==> src/rtl/perceptron_pkg.sv <==
// rtl/perceptron_pkg.sv - shared types and helpers for the perceptron trainer
package perceptron_pkg;

  typedef enum logic [2:0] {
    S_IDLE = 3'd0,
    S_ARG  = 3'd1,
    S_RES  = 3'd2,
    S_ERR  = 3'd3,
    S_FBK  = 3'd4,
    S_NEXT = 3'd5,
    S_DONE = 3'd6
  } trainer_state_e;

  typedef enum logic {
    TRAIN = 1'b0,
    EVAL  = 1'b1
  } mode_e;

  function automatic int ERR_W(input int w);
    return 2 * w;
  endfunction

  // Operands are zero-extended, so the difference spans -(2^W-1)..2^W-1 for W up to 16.
  function automatic logic signed [31:0] calc_err(input logic [15:0] tgt, input logic [15:0] res);
    return $signed({16'b0, tgt}) - $signed({16'b0, res});
  endfunction

endpackage

==> src/rtl/perceptron_trainer_sample_table.sv <==
// rtl/perceptron_trainer_sample_table.sv - sample storage, one write port, one async read port
module sample_table #(
  parameter int DEPTH = 4,
  parameter int DW    = 24,
  parameter int AW    = $clog2(DEPTH)
) (
  input  logic          i_clk,
  input  logic          i_we,
  input  logic [AW-1:0] i_wadr,
  input  logic [DW-1:0] i_wdat,
  input  logic [AW-1:0] i_radr,
  output logic [DW-1:0] o_rdat
);

  logic [DW-1:0] r_mem [DEPTH];
  logic          w_in_range;

  // Only a non-power-of-two depth can be addressed past its last entry.
  generate
    if ((1 << AW) == DEPTH) begin : g_pow2
      assign w_in_range = 1'b1;
    end else begin : g_chk
      assign w_in_range = (32'(i_wadr) < DEPTH);
    end
  endgenerate

  always_ff @(posedge i_clk) begin
    if (i_we && w_in_range) begin
      r_mem[i_wadr] <= i_wdat;
    end
  end

  assign o_rdat = r_mem[i_radr];

endmodule

==> src/rtl/perceptron_trainer.sv <==
// rtl/perceptron_trainer.sv - epoch sequencer that trains then evaluates one perceptron
module perceptron_trainer
  import perceptron_pkg::*;
#(
  parameter int N      = 2,
  parameter int W      = 8,
  parameter int DEPTH  = 4,
  parameter int EPOCHS = 10
) (
  input  logic                       i_clk,
  input  logic                       i_rst,
  input  logic                       i_ld_stb,
  output logic                       o_ld_rdy,
  input  logic [$clog2(DEPTH)-1:0]   i_ld_adr,
  input  logic [N*W-1:0]             i_ld_arg,
  input  logic [W-1:0]               i_ld_tgt,
  input  logic                       i_go,
  output logic                       o_busy,
  output logic                       o_done,
  output logic [$clog2(DEPTH+1)-1:0] o_miss,
  output logic                       o_en,
  output logic                       o_arg_stb,
  input  logic                       i_arg_rdy,
  output logic [N*W-1:0]             o_arg_dat,
  input  logic                       i_res_stb,
  output logic                       o_res_rdy,
  input  logic [W-1:0]               i_res_dat,
  output logic                       o_err_stb,
  input  logic                       i_err_rdy,
  output logic [ERR_W(W)-1:0]        o_err_dat,
  input  logic                       i_fbk_stb,
  output logic                       o_fbk_rdy,
  input  logic [N*ERR_W(W)-1:0]      i_fbk_dat
);

  localparam int AW = $clog2(DEPTH);
  localparam int MW = $clog2(DEPTH + 1);
  localparam int EW = $clog2(EPOCHS + 1);
  localparam int RW = ERR_W(W);
  localparam int DW = N * W + W;

  localparam logic [2:0] ST_IDLE = S_IDLE;
  localparam logic [2:0] ST_ARG  = S_ARG;
  localparam logic [2:0] ST_RES  = S_RES;
  localparam logic [2:0] ST_ERR  = S_ERR;
  localparam logic [2:0] ST_FBK  = S_FBK;
  localparam logic [2:0] ST_NEXT = S_NEXT;
  localparam logic [2:0] ST_DONE = S_DONE;

  logic [2:0]    r_state;
  logic [2:0]    w_state_nxt;
  logic [AW-1:0] r_idx;
  logic [EW-1:0] r_epoch;
  mode_e         r_mode;
  logic [RW-1:0] r_err;
  logic [MW-1:0] r_miss;
  logic          r_en, r_busy, r_done, r_ld_rdy;
  logic          r_arg_stb, r_res_rdy, r_err_stb, r_fbk_rdy;
  logic [DW-1:0] w_rdat;
  logic [W-1:0]  w_tgt;
  logic [RW-1:0] w_err;
  logic          w_last_idx;
  logic          w_idle_nxt;
  logic          w_fbk_unused;

  sample_table #(.DEPTH(DEPTH), .DW(DW), .AW(AW)) u_table (
    .i_clk  (i_clk),
    .i_we   (i_ld_stb && r_ld_rdy),
    .i_wadr (i_ld_adr),
    .i_wdat ({i_ld_arg, i_ld_tgt}),
    .i_radr (r_idx),
    .o_rdat (w_rdat)
  );

  assign w_tgt        = w_rdat[W-1:0];
  assign w_err        = RW'(calc_err(16'(w_tgt), 16'(i_res_dat)));
  assign w_last_idx   = (r_idx == AW'(DEPTH - 1));
  assign w_idle_nxt   = (w_state_nxt == ST_IDLE) || (w_state_nxt == ST_DONE);
  assign w_fbk_unused = ^i_fbk_dat;

  always_comb begin
    w_state_nxt = r_state;
    case (r_state)
      ST_IDLE, ST_DONE: if (i_go)      w_state_nxt = ST_ARG;
      ST_ARG:           if (i_arg_rdy) w_state_nxt = ST_RES;
      ST_RES:           if (i_res_stb) w_state_nxt = (r_mode == TRAIN) ? ST_ERR : ST_NEXT;
      ST_ERR:           if (i_err_rdy) w_state_nxt = ST_FBK;
      ST_FBK:           if (i_fbk_stb) w_state_nxt = ST_NEXT;
      ST_NEXT:          w_state_nxt = (!w_last_idx || r_mode == TRAIN) ? ST_ARG : ST_DONE;
      default:          w_state_nxt = ST_IDLE;
    endcase
  end

  // Strobes and status are registered from the next state so no input reaches an output directly.
  always_ff @(posedge i_clk) begin
    if (i_rst) begin
      r_state   <= ST_IDLE;
      r_idx     <= '0;
      r_epoch   <= '0;
      r_mode    <= TRAIN;
      r_err     <= '0;
      r_miss    <= '0;
      r_en      <= 1'b0;
      r_busy    <= 1'b0;
      r_done    <= 1'b0;
      r_ld_rdy  <= 1'b1;
      r_arg_stb <= 1'b0;
      r_res_rdy <= 1'b0;
      r_err_stb <= 1'b0;
      r_fbk_rdy <= 1'b0;
    end else begin
      r_state   <= w_state_nxt;
      r_arg_stb <= (w_state_nxt == ST_ARG);
      r_res_rdy <= (w_state_nxt == ST_RES);
      r_err_stb <= (w_state_nxt == ST_ERR);
      r_fbk_rdy <= (w_state_nxt == ST_FBK);
      r_done    <= (w_state_nxt == ST_DONE);
      r_ld_rdy  <= w_idle_nxt;
      r_busy    <= !w_idle_nxt;
      case (r_state)
        ST_IDLE, ST_DONE: begin
          if (i_go) begin
            r_idx   <= '0;
            r_epoch <= '0;
            r_mode  <= TRAIN;
            r_en    <= 1'b1;
            r_miss  <= '0;
          end
        end
        ST_RES: begin
          if (i_res_stb) begin
            r_err <= w_err;
            if (r_mode == EVAL && w_err != '0) begin
              r_miss <= r_miss + MW'(1);
            end
          end
        end
        ST_NEXT: begin
          if (!w_last_idx) begin
            r_idx <= r_idx + AW'(1);
          end else if (r_mode == TRAIN) begin
            r_idx <= '0;
            if (r_epoch < EW'(EPOCHS - 1)) begin
              r_epoch <= r_epoch + EW'(1);
            end else begin
              r_mode <= EVAL;
              r_en   <= 1'b0;
            end
          end
        end
        default: ;
      endcase
    end
  end

  assign o_ld_rdy  = r_ld_rdy;
  assign o_busy    = r_busy;
  assign o_done    = r_done;
  assign o_miss    = r_miss;
  assign o_en      = r_en;
  assign o_arg_stb = r_arg_stb;
  assign o_arg_dat = w_rdat[DW-1:W];
  assign o_res_rdy = r_res_rdy;
  assign o_err_stb = r_err_stb;
  assign o_err_dat = r_err;
  assign o_fbk_rdy = r_fbk_rdy;

endmodule

==> config.mk <==
export PLATFORM = asap7
export DESIGN_NAME = perceptron_trainer
export DESIGN_NICKNAME = d
export VERILOG_FILES = /design/src/rtl/perceptron_pkg.sv /design/src/rtl/perceptron_trainer_sample_table.sv /design/src/rtl/perceptron_trainer.sv
export SDC_FILE = /design/constraint.sdc
export NUM_CORES = 1
export LEC_CHECK = 0
export BUFFER_PORTS_ARGS = -buffer_cell BUFx3_ASAP7_75t_R
export CAP_MARGIN = 20
export CORE_MARGIN = 1
export CORE_UTILIZATION = 50
export CORNER = TC
export CTS_BUF_LIST = BUFx4_ASAP7_75t_R BUFx8_ASAP7_75t_R
export DETAILED_ROUTE_END_ITERATION = 7
export PLACE_DENSITY_LB_ADDON = 0.08
export SLEW_MARGIN = 20
export SYNTH_ARGS = -nofsm -noshare
export SYNTH_HDL_FRONTEND = slang
export SYNTH_SLANG_ARGS = --single-unit
==> constraint.sdc <==
# times in ps, capacitances in fF
create_clock -name i_clk -period 530 [get_ports i_clk]
set_clock_uncertainty 5 [all_clocks]
set_input_delay 53 -clock i_clk [delete_from_list [all_inputs] [get_ports i_clk]]
set_output_delay 53 -clock i_clk [all_outputs]
set_load 2 [all_outputs]
## Word-level counts from Yosys, hierarchy flattened

Memory sizes are Yosys's and may differ from the RTL's. A register that Yosys moved wholly into a read port is not among the register bits.
Cells that the tools add are included.

| storage, ports and cells | value |
|---|---|
| memories kept | 1 |
| register bits after elaboration | 37 |
| input bits | 74 |
| output and inout port bits | 43 |
| word-level logic and storage cells | 94 |
| bits in writable memories | 96 |

| cells by class | value |
|---|---|
| muxes and demuxes | 35 |
| order comparisons | 1 |
| $add $sub $neg | 4 |
| bitwise operators | 1 |
| reductions and logical operators | 18 |
| eq/ne operators | 20 |

Memories:

| name | words | bits a word | rd ports | clocked after memory_dff | write ports | line | text |
|---|---|---|---|---|---|---|---|
| u_table.r_mem | 4 | 24 | 1 | 1 | 1 | perceptron_trainer_sample_table.sv:15 | `logic [DW-1:0] r_mem [DEPTH];` |

Operator list:

| kind | number |
|---|---|
| 3-bit two-way mux | 10 |
| 3-bit one-hot mux with 6 select lines | 1 |
| 4-bit two-way mux | 4 |
| 16-bit nonzero test | 1 |
| 3-bit == test, second input constant | 5 |
| 2-bit != test, second input constant | 7 |
| 3-bit by 2-bit == test with 1-bit output, second input constant | 4 |
| 1-bit two-way mux | 10 |
| 2-bit two-way mux | 5 |
| 5-bit AND reduction | 2 |
| 8-bit by 8-bit subtractor with 9-bit output | 1 |
| 4-bit one-hot mux with 2 select lines | 1 |
| 3-bit by 1-bit == test with 1-bit output, second input constant | 2 |
| 3-bit zero test | 2 |
| 3-bit one-hot mux with 2 select lines | 1 |
| 3-bit AND reduction | 2 |
| 4-bit by 1-bit adder with 4-bit output, second input constant | 1 |
| 4-bit less-than comparator, second input constant | 1 |
| 1-bit one-hot mux with 2 select lines | 2 |
| 2-bit one-hot mux with 2 select lines | 1 |
| 4-bit AND reduction | 1 |
| 2-bit nonzero test | 2 |
| 3-bit by 1-bit adder with 3-bit output, second input constant | 1 |
| 3-bit != test, second input constant | 1 |
| other kinds (8) | 11 |

## Longest topological paths before layout

Gate-level depths: netlist of the first run.

| depth | value |
|---|---|
| word-level depth | 8 |
| depth in mapped cells | 16 |
| gate-level depth less buffers | 13 |

## Hierarchy

From an unflattened synthesis of the first run, not the netlist that was laid out.

| second synthesis, totals | value |
|---|---|
| cells, all modules | 805 |
| area total of the unflattened synthesis | 99.406 um^2 |

By module, submodules not included:

| module | cells an instance | times used | seq. area each (um^2) | area each (um^2) |
|---|---|---|---|---|
| sample_table | 535 | 1 | 27.994 | 67.403 |
| perceptron_trainer | 270 | 1 | 8.748 | 32.003 |

## Least setup slack after synthesis of the first run

OpenSTA, ideal clock, no wires.

| path | value |
|---|---|
| path type | register -> register |
| from | reg (tool-made name) |
| to | reg r_miss[2] (netlist: o_miss[2]) |
| data required time | 505.2 ps |
| library setup time | 19.8 ps |
| arrival | 476.4 ps |
| buffers on the path | 2 |
| clock period less this slack | 501.3 ps |
| cell stages (with the launch flop) | 16 |
| path slack | 28.7 ps |
| cell sequence | DFFHQNx1 -> BUFx12f -> BUFx12f -> NAND2x1 -> OA211x2 -> OR3x2 -> FAx1 -> INVx1 -> OA31x2 -> OA31x2 -> MAJx2 -> MAJx2 -> XOR2x2 -> AND5x2 -> AND3x1 -> OA31x2 |

RTL lines:

| element | line | text |
|---|---|---|
| end signal: assignment | perceptron_trainer.sv:134 | `r_miss <= r_miss + MW'(1);` |
| end: declaration | perceptron_trainer.sv:56 | `logic [MW-1:0] r_miss;` |

==> reports/qor.tcl, run 1 <==
set qor(outcome) {complete, no violations}
set qor(ctsRootBufferMaster) {BUFx4}
set qor(number_of_global_route_vias_before_repair) 6102
set qor(synth_sequential_area_ratio_pct) 40.3
set qor(synth_comb_area_leader) {compound AO/OA/AOI/OAI gates}
set qor(final_layout_size_suffix_gt1_share_pct) 31.4
set qor(post_synth_fa_ha_maj_area_fraction_pct) 0.929
set qor(required_time_at_the_worst_slack_endpoint_ps) 588
set qor(m4RoutedLength_um) 124
set qor(register_area_um2) 37.4
set qor(worst_pin_slew_ps) 205
set qor(yosys.cell_types.count) 36
set qor(clk_pin_slew_ps) 17
set qor(chipWidth_um) 15.6
set qor(maxSlewViolCount) 0
set qor(synth_top_area_share_pct) 40.3
set qor(synthesis.yosys.warnings) 1
set qor(antenna_cells_inserted) 0
set qor(dp_cells) 893
set qor(htree_num_levels) 4
set qor(power_density_over_the_cells_nw_per_um2) 8810
set qor(max_slew_margin_pct) 35.9
set qor(fin_tns_setup_ps) 0
set qor(end_kind) {flop}
set qor(cts.sinks) 128
set qor(period_needed_ps) 515
set qor(m2_wire_length_um) 673
set qor(fp-row-count) 50
set qor(max_ir_drop_vdd_v) 0.00256
set qor(min-delay-path-class) {input pin to flop}
set qor(pin_count_of_the_biggest_net_entering_global_routing) 55
set qor(syn-num-nets) 827
set qor(synth.area.top_cells) {DFFHQNx1 (40%), AO21x1 (12%), NOR2x1 (10%)}
set qor(synth-async-reset-ratio_pct) 0
set qor(syn_area_um2) 92.6
set qor(peak_clock_frequency_supported_by_timing_ghz) 1.94
set qor(drt_first_iter_violations) 147
set qor(critical_path.slowest_cell) {DFFHQNx3}
set qor(final-setup-viol-count) 0
set qor(die-area_um2) 244
set qor(synth.largest_area_cell) {DFFHQNx1}
set qor(slowest_delay_ps) 95
set qor(buffer_ports.inserted) 84
set qor(grt_pass1_wl_mm) 2.67
set qor(m3_wirelength_um) 777
set qor(ys_ff_latch) 128
set qor(cp_cell_sequence) {OA211x2, AO21x1, FAx1, INVx1, OA31x2, OA31x2, MAJx2, MAJx2, XOR2x2, AND5x2, AND3x1, OA31x2}
set qor(fin_cells) 953
set qor(postLayoutCoreUtil_pct) 57.9
set qor(cts_buffers) 17
set qor(drt_first_pass_iters) 4
set qor(vias_per_cell) 6.56
set qor(cts_tree) {built}
set qor(wl_per_cell_um) 1.71
set qor(ios) 117
set qor(critPathLaunchType) {flop}
set qor(globalplace.congestion) 0.561
set qor(power.leakage_nw) 92.8
set qor(final_hold_viol_count) 0
set qor(detailroute.via_count) 6249
set qor(synth_most_common_cell) {DFFHQNx1}
set qor(antenna_violating_nets_post_route) 0
set qor(fp.coreArea_um2) 183
set qor(holdWs_ps) 9.82
set qor(synth.top_cells.by_count) {DFFHQNx1 (128), AO21x1 (122), NOR2x1 (109), INVx1 (93), NAND2x1 (68)}
set qor(synth_cells) 752
set qor(path_class) {flop to flop}
set qor(starting_density_of_the_core_pct) 50.6
set qor(multiInputGateArea_um2) 46.8
set qor(cp_max_fo) 15
set qor(most_frequently_used_flop_master_after_synthesis) {DFFHQNx1}
set qor(post_synthesis_compound_gate_area_fraction_pct) 24.8
set qor(area_growth_syn_to_layout_pct) 14.5
set qor(die_ht_um) 15.6
set qor(grt_overflow_total) 0
set qor(cp.arrival_ps) 573
set qor(max-clock-path-buffers) 2
set qor(hold_path.startpoint) {i_ld_arg[6]}
set qor(final.fill_count) 965
set qor(layout.nets) 915
set qor(drcViolationCount) 0
set qor(synthXorXnorAreaFrac_pct) 2.28
set qor(final.period_utilization_pct) 97.1
set qor(insertion_delay_ps) 77
set qor(gr-usage-all-layers_pct) 8.30
set qor(p_total_mw) 0.934
set qor(timing.max_cap.violations) 0
set qor(postRouteWirelength_mm) 1.63
set qor(synthSimpleGateAreaFrac_pct) 22.6
set qor(hpwlAfterDp_mm) 1.12
set qor(grt_setup_unrepaired) {no}
set qor(avgSynthCellArea_um2) 0.123
set qor(critPathMostFrequentCell) {OA31x2}
## report_power, final
part / switching, mW / total, mW / internal [mW] / leakage, nW
clock: 0.110 / 0.238 / 0.128 / 5.35
combinational: 0.111 / 0.261 / 0.149 / 58.3
sequential: 0.0466 / 0.435 / 0.388 / 29.2
total: 0.268 / 0.934 / 0.665 / 92.8
## cell type report
cell class                      instances  area share (%)
Sequential cell                       128            35.2
Clock buffer                           21            3.19
Tap cell                              100            2.75
Multi-Input combinational cell        478            44.2
Inverter                               93            3.84
Clock inverter                         11           0.743
Timing Repair Buffer                  122            10.1
## critical path: cells and delay by family (launching register included)
kind	cells	cell delay (ps)
compound gates	5	164
buf+inv	1	20
fa+ha+maj	3	100
xor+xnor	1	37
simple gates	2	73
flops	1	95
## layout by cell type (no fill, tap or decap), drive strengths merged
| cell | Yosys | layout |
|---|---|---|
| OR3 | 15 | 15 |
| AOI221 | 1 | 1 |
| AND3 | 11 | 11 |
| OR5 | 2 | 2 |
| AOI211 | 1 | 1 |
| OR4 | 5 | 5 |
| XOR2 | 4 | 4 |
| FA | 1 | 1 |
| AOI22 | 1 | 1 |
| OAI21 | 9 | 9 |
| NOR3 | 1 | 1 |
| AO32 | 2 | 2 |
| NAND2 | 68 | 68 |
| INV | 93 | 104 |
| OA211 | 41 | 41 |
| DFFHQN | 128 | 128 |
| OA21 | 32 | 32 |
| OA33 | 1 | 1 |
| BUF | 53 | 143 |
| AND5 | 1 | 1 |
| OAI22 | 1 | 1 |
| AO21 | 123 | 123 |
| NOR2 | 109 | 109 |
| OA31 | 4 | 4 |
| XNOR2 | 9 | 9 |
| AND2 | 13 | 13 |
| AOI21 | 10 | 10 |
| OR2 | 3 | 3 |
| MAJ | 5 | 5 |
| AND4 | 5 | 5 |
## stage by stage
step	setup WS [ps]	instance area, um2
after floorplan	28.7	92.6
after global placement	16.7	99.7
after detailed placement	11.4	99.7
after CTS	12.4	106
after global routing	2.81	106
final	15.3	106
## flip-flops by register name, indices dropped and copies added (netlist names), named ones only
| signal | count |
|---|---|
| r_idx | 2 |
| r_state | 3 |
| r_mode | 1 |
| o_busy | 1 |
| o_ld_rdy | 1 |
| o_en | 1 |
| o_err_stb | 1 |
| o_res_rdy | 1 |
| u_table.r_mem | 96 |
| o_fbk_rdy | 1 |
| r_epoch | 4 |
| o_err_dat | 9 |
| o_arg_stb | 1 |
| o_miss | 3 |
| o_done | 1 |
## logic make-up after synthesis
| family | after synthesis |
|---|---|
| adders and majority gates | 6 |
| AOI/OAI and AO/OA | 226 |
| DFF | 128 |
| and+or+nand+nor | 233 |
| xor gates and xnor gates | 13 |
| buffers and inverters | 146 |
## timing repair
item,in CTS,in global routing
hold endpoints to repair,97,0
hold buffers,25,0
setup buffers,0,3
resized for setup,0,0
setup endpoints to repair,0,2
## routing by layer
| metal | vias to the layer above | GRT usage [%] | part of all wire (%) |
|---|---|---|---|
| M2 | 3304 | 18.6 | 41 |
| M7 | - | 0 | 0 |
| M3 | 252 | 16.5 | 48 |
| M6 | 0 | 0 | 0 |
| M5 | 0 | 2.81 | 3.1 |
| M1 | 2636 | - | - |
| M4 | 57 | 2.67 | 7.6 |
## final timing paths
check,to,slack (ps),depth (start not counted)
worst min register to register,u_table.r_mem[0][21],61,2
worst max register to register,o_miss[2],15,12
worst max-delay path,o_miss[2],15,12
worst min-delay path,u_table.r_mem[2][14],10,3
Power figures use the tool's default switching activity.
==> run 2, diff against run 1 <==
--- a/config.mk
+++ b/config.mk
@@ -12,7 +12,7 @@
 export CORNER = TC
 export CTS_BUF_LIST = BUFx4_ASAP7_75t_R BUFx8_ASAP7_75t_R
 export DETAILED_ROUTE_END_ITERATION = 7
-export PLACE_DENSITY_LB_ADDON = 0.08
+export PLACE_DENSITY = 0.82
 export SLEW_MARGIN = 20
 export SYNTH_ARGS = -nofsm -noshare
 export SYNTH_HDL_FRONTEND = slang
==> run 2 against run 1 <==
Net effect:
- clock power is 6% higher
- critical path depth is 2 lower
- the run now ends with negative setup slack unresolved
- non-clock buffer count is 3 lower
- combinational power hardly changed
- die area stayed put
- worst hold slack worse by 2.1 ps
==> reports/qor.tcl, run 2 (synthesis results as in run 1) <==
set qor(end_kind) {flop}
set qor(final_design_area_no_fill_um2) 106 ;# +0.26%
set qor(flip_flop_count_of_the_largest_register_after_layout) 96 ;# unchanged
set qor(postRouteWirelength_mm) 1.51 ;# -7.0%
set qor(ios) 117 ;# unchanged
set qor(vias_per_cell) 6.51 ;# -0.66%
set qor(starting_density_of_the_core_pct) 50.6 ;# unchanged
set qor(die-area_um2) 244 ;# unchanged
set qor(globalplace.congestion) 0.542 ;# -3.4%
set qor(slowest_delay_ps) 88 ;# -7 ps
set qor(final-setup-viol-count) 1 ;# +1
set qor(die_ht_um) 15.6 ;# unchanged
set qor(number_of_global_route_vias_before_repair) 5748 ;# -5.8%
set qor(antenna_violating_nets_post_route) 0 ;# unchanged
set qor(sw_frac_of_total_pct) 29.7 ;# +0.98 points
set qor(p_comb_share_pct) 27.3 ;# -0.6 points
set qor(required_time_at_the_worst_slack_endpoint_ps) 587 ;# about the same
set qor(cp_cell_sequence) {BUFx10, OA211x2, AO21x1, XNOR2x1, OR4x1, OR3x1, OA211x2, AND5x2, OR5x1, AOI21x1}
set qor(pin_count_of_the_biggest_net_entering_global_routing) 67 ;# +22%
set qor(dp_cells) 893 ;# unchanged
set qor(ctsRootBufferMaster) {BUFx4}
set qor(final_layout_size_suffix_gt1_share_pct) 31.2 ;# -0.24 points
set qor(min-delay-path-class) {input pin to flop}
set qor(final_hold_viol_count) 0 ;# unchanged
set qor(gr-usage-all-layers_pct) 7.86 ;# -0.44 points
set qor(final_critical_path_setup_slack_ps) -3.00 ;# -18.3 ps
set qor(final.period_utilization_pct) 101 ;# +3.4 points
set qor(violations) {negative setup slack}
set qor(regMostFlops) {u_table.r_mem}
set qor(drcViolationCount) 0 ;# unchanged
set qor(timing.max_cap.violations) 0 ;# unchanged
set qor(cp_max_fo) 66 ;# +51
set qor(holdWs_ps) 7.74 ;# -2.08 ps
set qor(cts.sinks) 128 ;# unchanged
set qor(placement.cell_area_um2) 99.6 ;# -0.18%
set qor(worst_pin_slew_ps) 220 ;# +14.4 ps
set qor(cp.arrival_ps) 590 ;# +18 ps
set qor(critPathMostFrequentCell) {OA211x2}
set qor(drt_first_iter_violations) 200 ;# +36%
set qor(wl_per_cell_um) 1.59 ;# -6.7%
set qor(buffer_ports.inserted) 84 ;# unchanged
set qor(outcome) {finished with violations}
set qor(detailroute.via_count) 6188 ;# -0.98%
set qor(chipWidth_um) 15.6 ;# unchanged
set qor(grt_setup_unrepaired) {no}
set qor(fin_cells) 950 ;# -0.31%
set qor(power_density_over_the_cells_nw_per_um2) 8900 ;# +1.0%
set qor(drt_first_pass_iters) 4 ;# unchanged
set qor(seq_power_share_pct) 45.9 ;# -0.7 points
set qor(critPathTopFamily) {simple AND/OR/NAND/NOR gates}
set qor(insertion_delay_ps) 79 ;# +2 ps
set qor(peak_clock_frequency_supported_by_timing_ghz) 1.88 ;# -3.4%
set qor(clk_pin_slew_ps) 18 ;# about the same
set qor(period_needed_ps) 533 ;# +18.3 ps
set qor(top_library_cells_by_usage_in_the_layout_fill_and_taps_aside) {DFFHQNx1 (127), AO21x1 (122), NOR2x1 (109)}
set qor(grt_pass1_wl_mm) 2.53 ;# -5.4%
set qor(area_growth_syn_to_layout_pct) 14.8
set qor(fp.coreArea_um2) 183 ;# unchanged
set qor(path_class) {flop to flop}
set qor(grt_overflow_total) 0 ;# unchanged
set qor(critPathLaunchType) {flop}
set qor(cts_buffers) 17 ;# unchanged
set qor(htree_num_levels) 4 ;# unchanged
set qor(most_frequent_standard_cell_in_the_layout_excluding_fill_and_tap_cells) {DFFHQNx1}
set qor(timing.critical_path.buf_inv) 1 ;# unchanged
set qor(cts_tree) {built}
set qor(pwr-share-clk_pct) 26.8 ;# +1.3 points
set qor(p_total_mw) 0.946 ;# +1.3%
set qor(hpwlAfterDp_mm) 1.03 ;# -7.8%
set qor(max-clock-path-buffers) 2 ;# unchanged
set qor(power.leakage_nw) 92.1 ;# -0.69%
set qor(critical_path.slowest_cell) {DFFHQNx3}
set qor(antenna_cells_inserted) 0 ;# unchanged
set qor(max_slew_margin_pct) 31.4 ;# -4.5 points
set qor(layout.nets) 912 ;# -0.33%
set qor(int_pwr_mw) 0.665 ;# about the same
set qor(fp-row-count) 50 ;# unchanged
set qor(postCtsSetupRepairBufs) 0 ;# unchanged
set qor(power.net_switching_mw) 0.281 ;# +4.8%
set qor(post_cts_resize_count) 0 ;# unchanged
set qor(maxSlewViolCount) 0 ;# unchanged
set qor(max_ir_drop_vdd_v) 0.00282 ;# +9.9%
[run 2: changes by cell type in the layout (fill, tap and decap cells not counted), moves of 2 or more]
cell	change
BUFx4	-2
BUFx6f	-5
INVx2	-4
INVx3	-2
INVx5	+3
INVx6	+2
[run 2: stage by stage]
step           setup TNS [ps]  utilization, %  setup WS, ps
2_1_floorplan               0               -          28.7
3_3_place_gp                0            54.4          20.9
3_5_place_dp                0            54.4          16.7
4_1_cts                     0            58.1          17.9
5_1_grt                     0            58.1          2.87
6_report                -3.00            58.1         -3.00
[run 2: power by group through the flow]
stage / clock [mW] / combinational [mW] / sequential [mW]
6_report: 0.253 / 0.259 / 0.434
5_1_grt: 0.266 / 0.273 / 0.437
4_1_cts: 0.256 / 0.260 / 0.434
3_5_place_dp: 0 / 0.255 / 0.444
3_3_place_gp: 0 / 0.253 / 0.443
2_1_floorplan: 0 / 0.219 / 0.439
[run 2: worst register-to-register path: cells and delay by family (launching register included)]
kind	cells	stage delay, ps
buffers and inverters	1	48
flip-flops	1	88
XOR/XNOR	1	38
AND/OR/NAND/NOR	4	170
AO/OA/AOI/OAI	4	171
[run 2: final cells by class]
type	instances	area (um2)
multi-input combinational	478	46.8
inverter	93	4.07
clock buffer	19	3.18
fill	908	76.7
sequential	128	37.4
tap	100	2.92
clock inverter	13	1.71
timing repair buffer	119	10.2
[run 2: final timing paths]
| check | cells after the start | from | slack, ps | to |
|---|---|---|---|---|
| worst min register to register | 2 | u_table.r_mem[0][15] | 60 | u_table.r_mem[0][15] |
| worst max register to register | 10 | flop | -3 | o_miss[1] |
| worst min-delay path | 3 | i_ld_arg[4] | 8 | u_table.r_mem[2][12] |
| worst max-delay path | 10 | flop | -3 | o_miss[1] |
[run 2: per-layer routing]
metal / vias up / GRT usage [%] / wire length [um]
M7: - / 0 / 0
M3: 272 / 15.1 / 690
M5: 0 / 2.59 / 53
M1: 2630 / - / -
M4: 52 / 2.82 / 145
M6: 0 / 0 / 0
M2: 3234 / 18.0 / 624
[run 2: timing repair]
action                                  in CTS  in global routing
hold buffers                                25                  0
endpoints found under the setup margin       0                  0
hold endpoints to repair                   101                  0
==> run 3, diff against run 2 <==
--- a/config.mk
+++ b/config.mk
@@ -6,13 +6,14 @@
 export NUM_CORES = 1
 export LEC_CHECK = 0
 export BUFFER_PORTS_ARGS = -buffer_cell BUFx3_ASAP7_75t_R
-export CAP_MARGIN = 20
+export CAP_MARGIN = 10
 export CORE_MARGIN = 1
 export CORE_UTILIZATION = 50
 export CORNER = TC
 export CTS_BUF_LIST = BUFx4_ASAP7_75t_R BUFx8_ASAP7_75t_R
 export DETAILED_ROUTE_END_ITERATION = 7
 export PLACE_DENSITY = 0.82
+export SKIP_CTS_REPAIR_TIMING = 1
 export SLEW_MARGIN = 20
 export SYNTH_ARGS = -nofsm -noshare
 export SYNTH_HDL_FRONTEND = slang
==> run 3 against run 2 <==
Net effect:
- the run now ends clean
- worst hold slack about the same
- first-iteration DRC count decreased by 10%
- sequential power about the same
- utilization unchanged
- final area unchanged
- non-clock buffer count unchanged
- sequential share of layout area unchanged
- die area unchanged
- cell count unchanged
- global-route usage decreased by 0.060 points
- via count decreased by 0.11%
- critical path type unchanged
- critical endpoint unchanged
- largest cell class unchanged
- largest power group unchanged
==> reports/qor.tcl, run 3 (synthesis results as in run 1) <==
set qor(outcome) {complete, no violations}
set qor(fp.coreArea_um2) 183 ;# unchanged
set qor(min-delay-path-class) {input pin to flop}
set qor(fin_tns_setup_ps) 0 ;# +3.00 ps
set qor(starting_density_of_the_core_pct) 50.6 ;# unchanged
set qor(timing.max_cap.violations) 0 ;# unchanged
set qor(m3_wirelength_um) 695 ;# +0.72%
set qor(htree_num_levels) 4 ;# unchanged
set qor(grt_setup_unrepaired) {no}
set qor(required_time_at_the_worst_slack_endpoint_ps) 587 ;# about the same
set qor(detailroute.via_count) 6181 ;# -0.11%
set qor(power_density_over_the_cells_nw_per_um2) 8900 ;# about the same
set qor(grt_overflow_total) 0 ;# unchanged
set qor(antenna_violating_nets_post_route) 0 ;# unchanged
set qor(buffer_ports.inserted) 84 ;# unchanged
set qor(globalplace.congestion) 0.542 ;# unchanged
set qor(wl_per_cell_um) 1.59 ;# unchanged
set qor(grt_pass1_wl_mm) 2.50 ;# -1.3%
set qor(cts_buffers) 17 ;# unchanged
set qor(ff2ff_setup_slack_ps) 18 ;# +21 ps
set qor(ctsRootBufferMaster) {BUFx4}
set qor(final_critical_path_setup_slack_ps) 18.2 ;# +21.2 ps
set qor(pin_count_of_the_biggest_net_entering_global_routing) 67 ;# unchanged
set qor(die-area_um2) 244 ;# unchanged
set qor(insertion_delay_ps) 79 ;# about the same
set qor(vias_per_cell) 6.51 ;# -0.11%
set qor(worst_pin_slew_ps) 219 ;# -0.227 ps
set qor(drcViolationCount) 0 ;# unchanged
set qor(fin_cells) 950 ;# unchanged
set qor(final_layout_size_suffix_gt1_share_pct) 31.2 ;# unchanged
set qor(flip_flop_count_of_the_largest_register_after_layout) 96 ;# unchanged
set qor(fp-row-count) 50 ;# unchanged
set qor(die_ht_um) 15.6 ;# unchanged
set qor(clk_pin_slew_ps) 18 ;# about the same
set qor(cts.sinks) 128 ;# unchanged
set qor(dp_cells) 893 ;# unchanged
set qor(final-setup-viol-count) 0 ;# -1
set qor(hpwlAfterDp_mm) 1.03 ;# unchanged
set qor(m2_wire_length_um) 616 ;# -1.3%
set qor(path_class) {flop to flop}
set qor(max_ir_drop_vdd_v) 0.00282 ;# +0.14%
set qor(most_frequent_standard_cell_in_the_layout_excluding_fill_and_tap_cells) {DFFHQNx1}
set qor(end_kind) {flop}
set qor(peak_clock_frequency_supported_by_timing_ghz) 1.95 ;# +4.1%
set qor(regMostFlops) {u_table.r_mem}
set qor(drt_first_pass_iters) 4 ;# unchanged
set qor(layout.nets) 912 ;# unchanged
set qor(maxSlewViolCount) 0 ;# unchanged
set qor(top_library_cells_by_usage_in_the_layout_fill_and_taps_aside) {DFFHQNx1 (127), AO21x1 (122), NOR2x1 (109)}
set qor(power.leakage_nw) 92.1 ;# unchanged
set qor(antenna_cells_inserted) 0 ;# unchanged
set qor(critPathLaunchType) {flop}
set qor(chipWidth_um) 15.6 ;# unchanged
set qor(max_slew_margin_pct) 31.5 ;# +0.071 points
set qor(preCtsSetupSlack_ps) 16.7 ;# unchanged
set qor(number_of_global_route_vias_before_repair) 5630 ;# -2.1%
set qor(m4RoutedLength_um) 148 ;# +2.1%
set qor(gr-usage-all-layers_pct) 7.80 ;# -0.060 points
set qor(postRouteWirelength_mm) 1.51 ;# unchanged
set qor(cts_tree) {built}
set qor(max-clock-path-buffers) 2 ;# unchanged
set qor(area_growth_syn_to_layout_pct) 14.8 ;# unchanged
set qor(final_hold_viol_count) 0 ;# unchanged
set qor(cp_max_fo) 66 ;# unchanged
set qor(ios) 117 ;# unchanged
set qor(drt_first_iter_violations) 180 ;# -10%
set qor(period_needed_ps) 512 ;# -21.2 ps
set qor(cp.arrival_ps) 569 ;# -21 ps
set qor(final.period_utilization_pct) 96.6 ;# -4.0 points
run 3: cell counts in the layout (fill, tap and decap cells not counted):
No cell type changed its count.
run 3: path summary, 6_finish.rpt:
path                             start              endpoint  cells past startpoint
setup reg to reg                  flop             o_miss[1]                     10
hold / removal             i_ld_arg[4]  u_table.r_mem[2][12]                      3
setup / recovery                  flop             o_miss[1]                     10
hold reg to reg   u_table.r_mem[0][15]  u_table.r_mem[0][15]                      2
run 3: report_power, final:
part	internal [mW]	total, mW	switching [mW]
combinational	0.149	0.259	0.110
clock	0.129	0.253	0.125
sequential	0.387	0.434	0.0466
run 3: critical path: stages (launching register included):
cell and delay (ps):
DFFHQNx3 88, BUFx10 49, OA211x2 46, AO21x1 43, XNOR2x1 37, OR4x1 47, OR3x1 30, OA211x2 39
AND5x2 39, OR5x1 52, AOI21x1 13
run 3: metal layers:
metal	up-vias	global-route usage, %	share of wire [%]
M1	2630	-	-
M2	3218	17.8	41
M3	281	14.6	46
M4	52	3.06	9.8
M5	0	2.93	3.5
M6	0	0	0
M7	-	0	0
run 3: per-stage QoR:
step                      utilization (%)  hold slack (ps)  instance area [um2]  power, mW
after floorplan                         -             56.2                 92.6      0.658
after global placement               54.4             60.4                 99.6      0.696
after detailed placement             54.4             60.3                 99.6      0.699
after CTS                            57.1            -10.8                  104      0.947
after global routing                 58.1             2.57                  106      0.976
final                                58.1             7.75                  106      0.946
run 3: cell type report:
class                           instances  area, um2
Fill cell                             913       76.7
Multi-Input combinational cell        478       46.8
Sequential cell                       128       37.4
Timing Repair Buffer                  119       10.2
Inverter                               93       4.07
Clock buffer                           19       3.18
Tap cell                              100       2.92
Clock inverter                         13       1.71
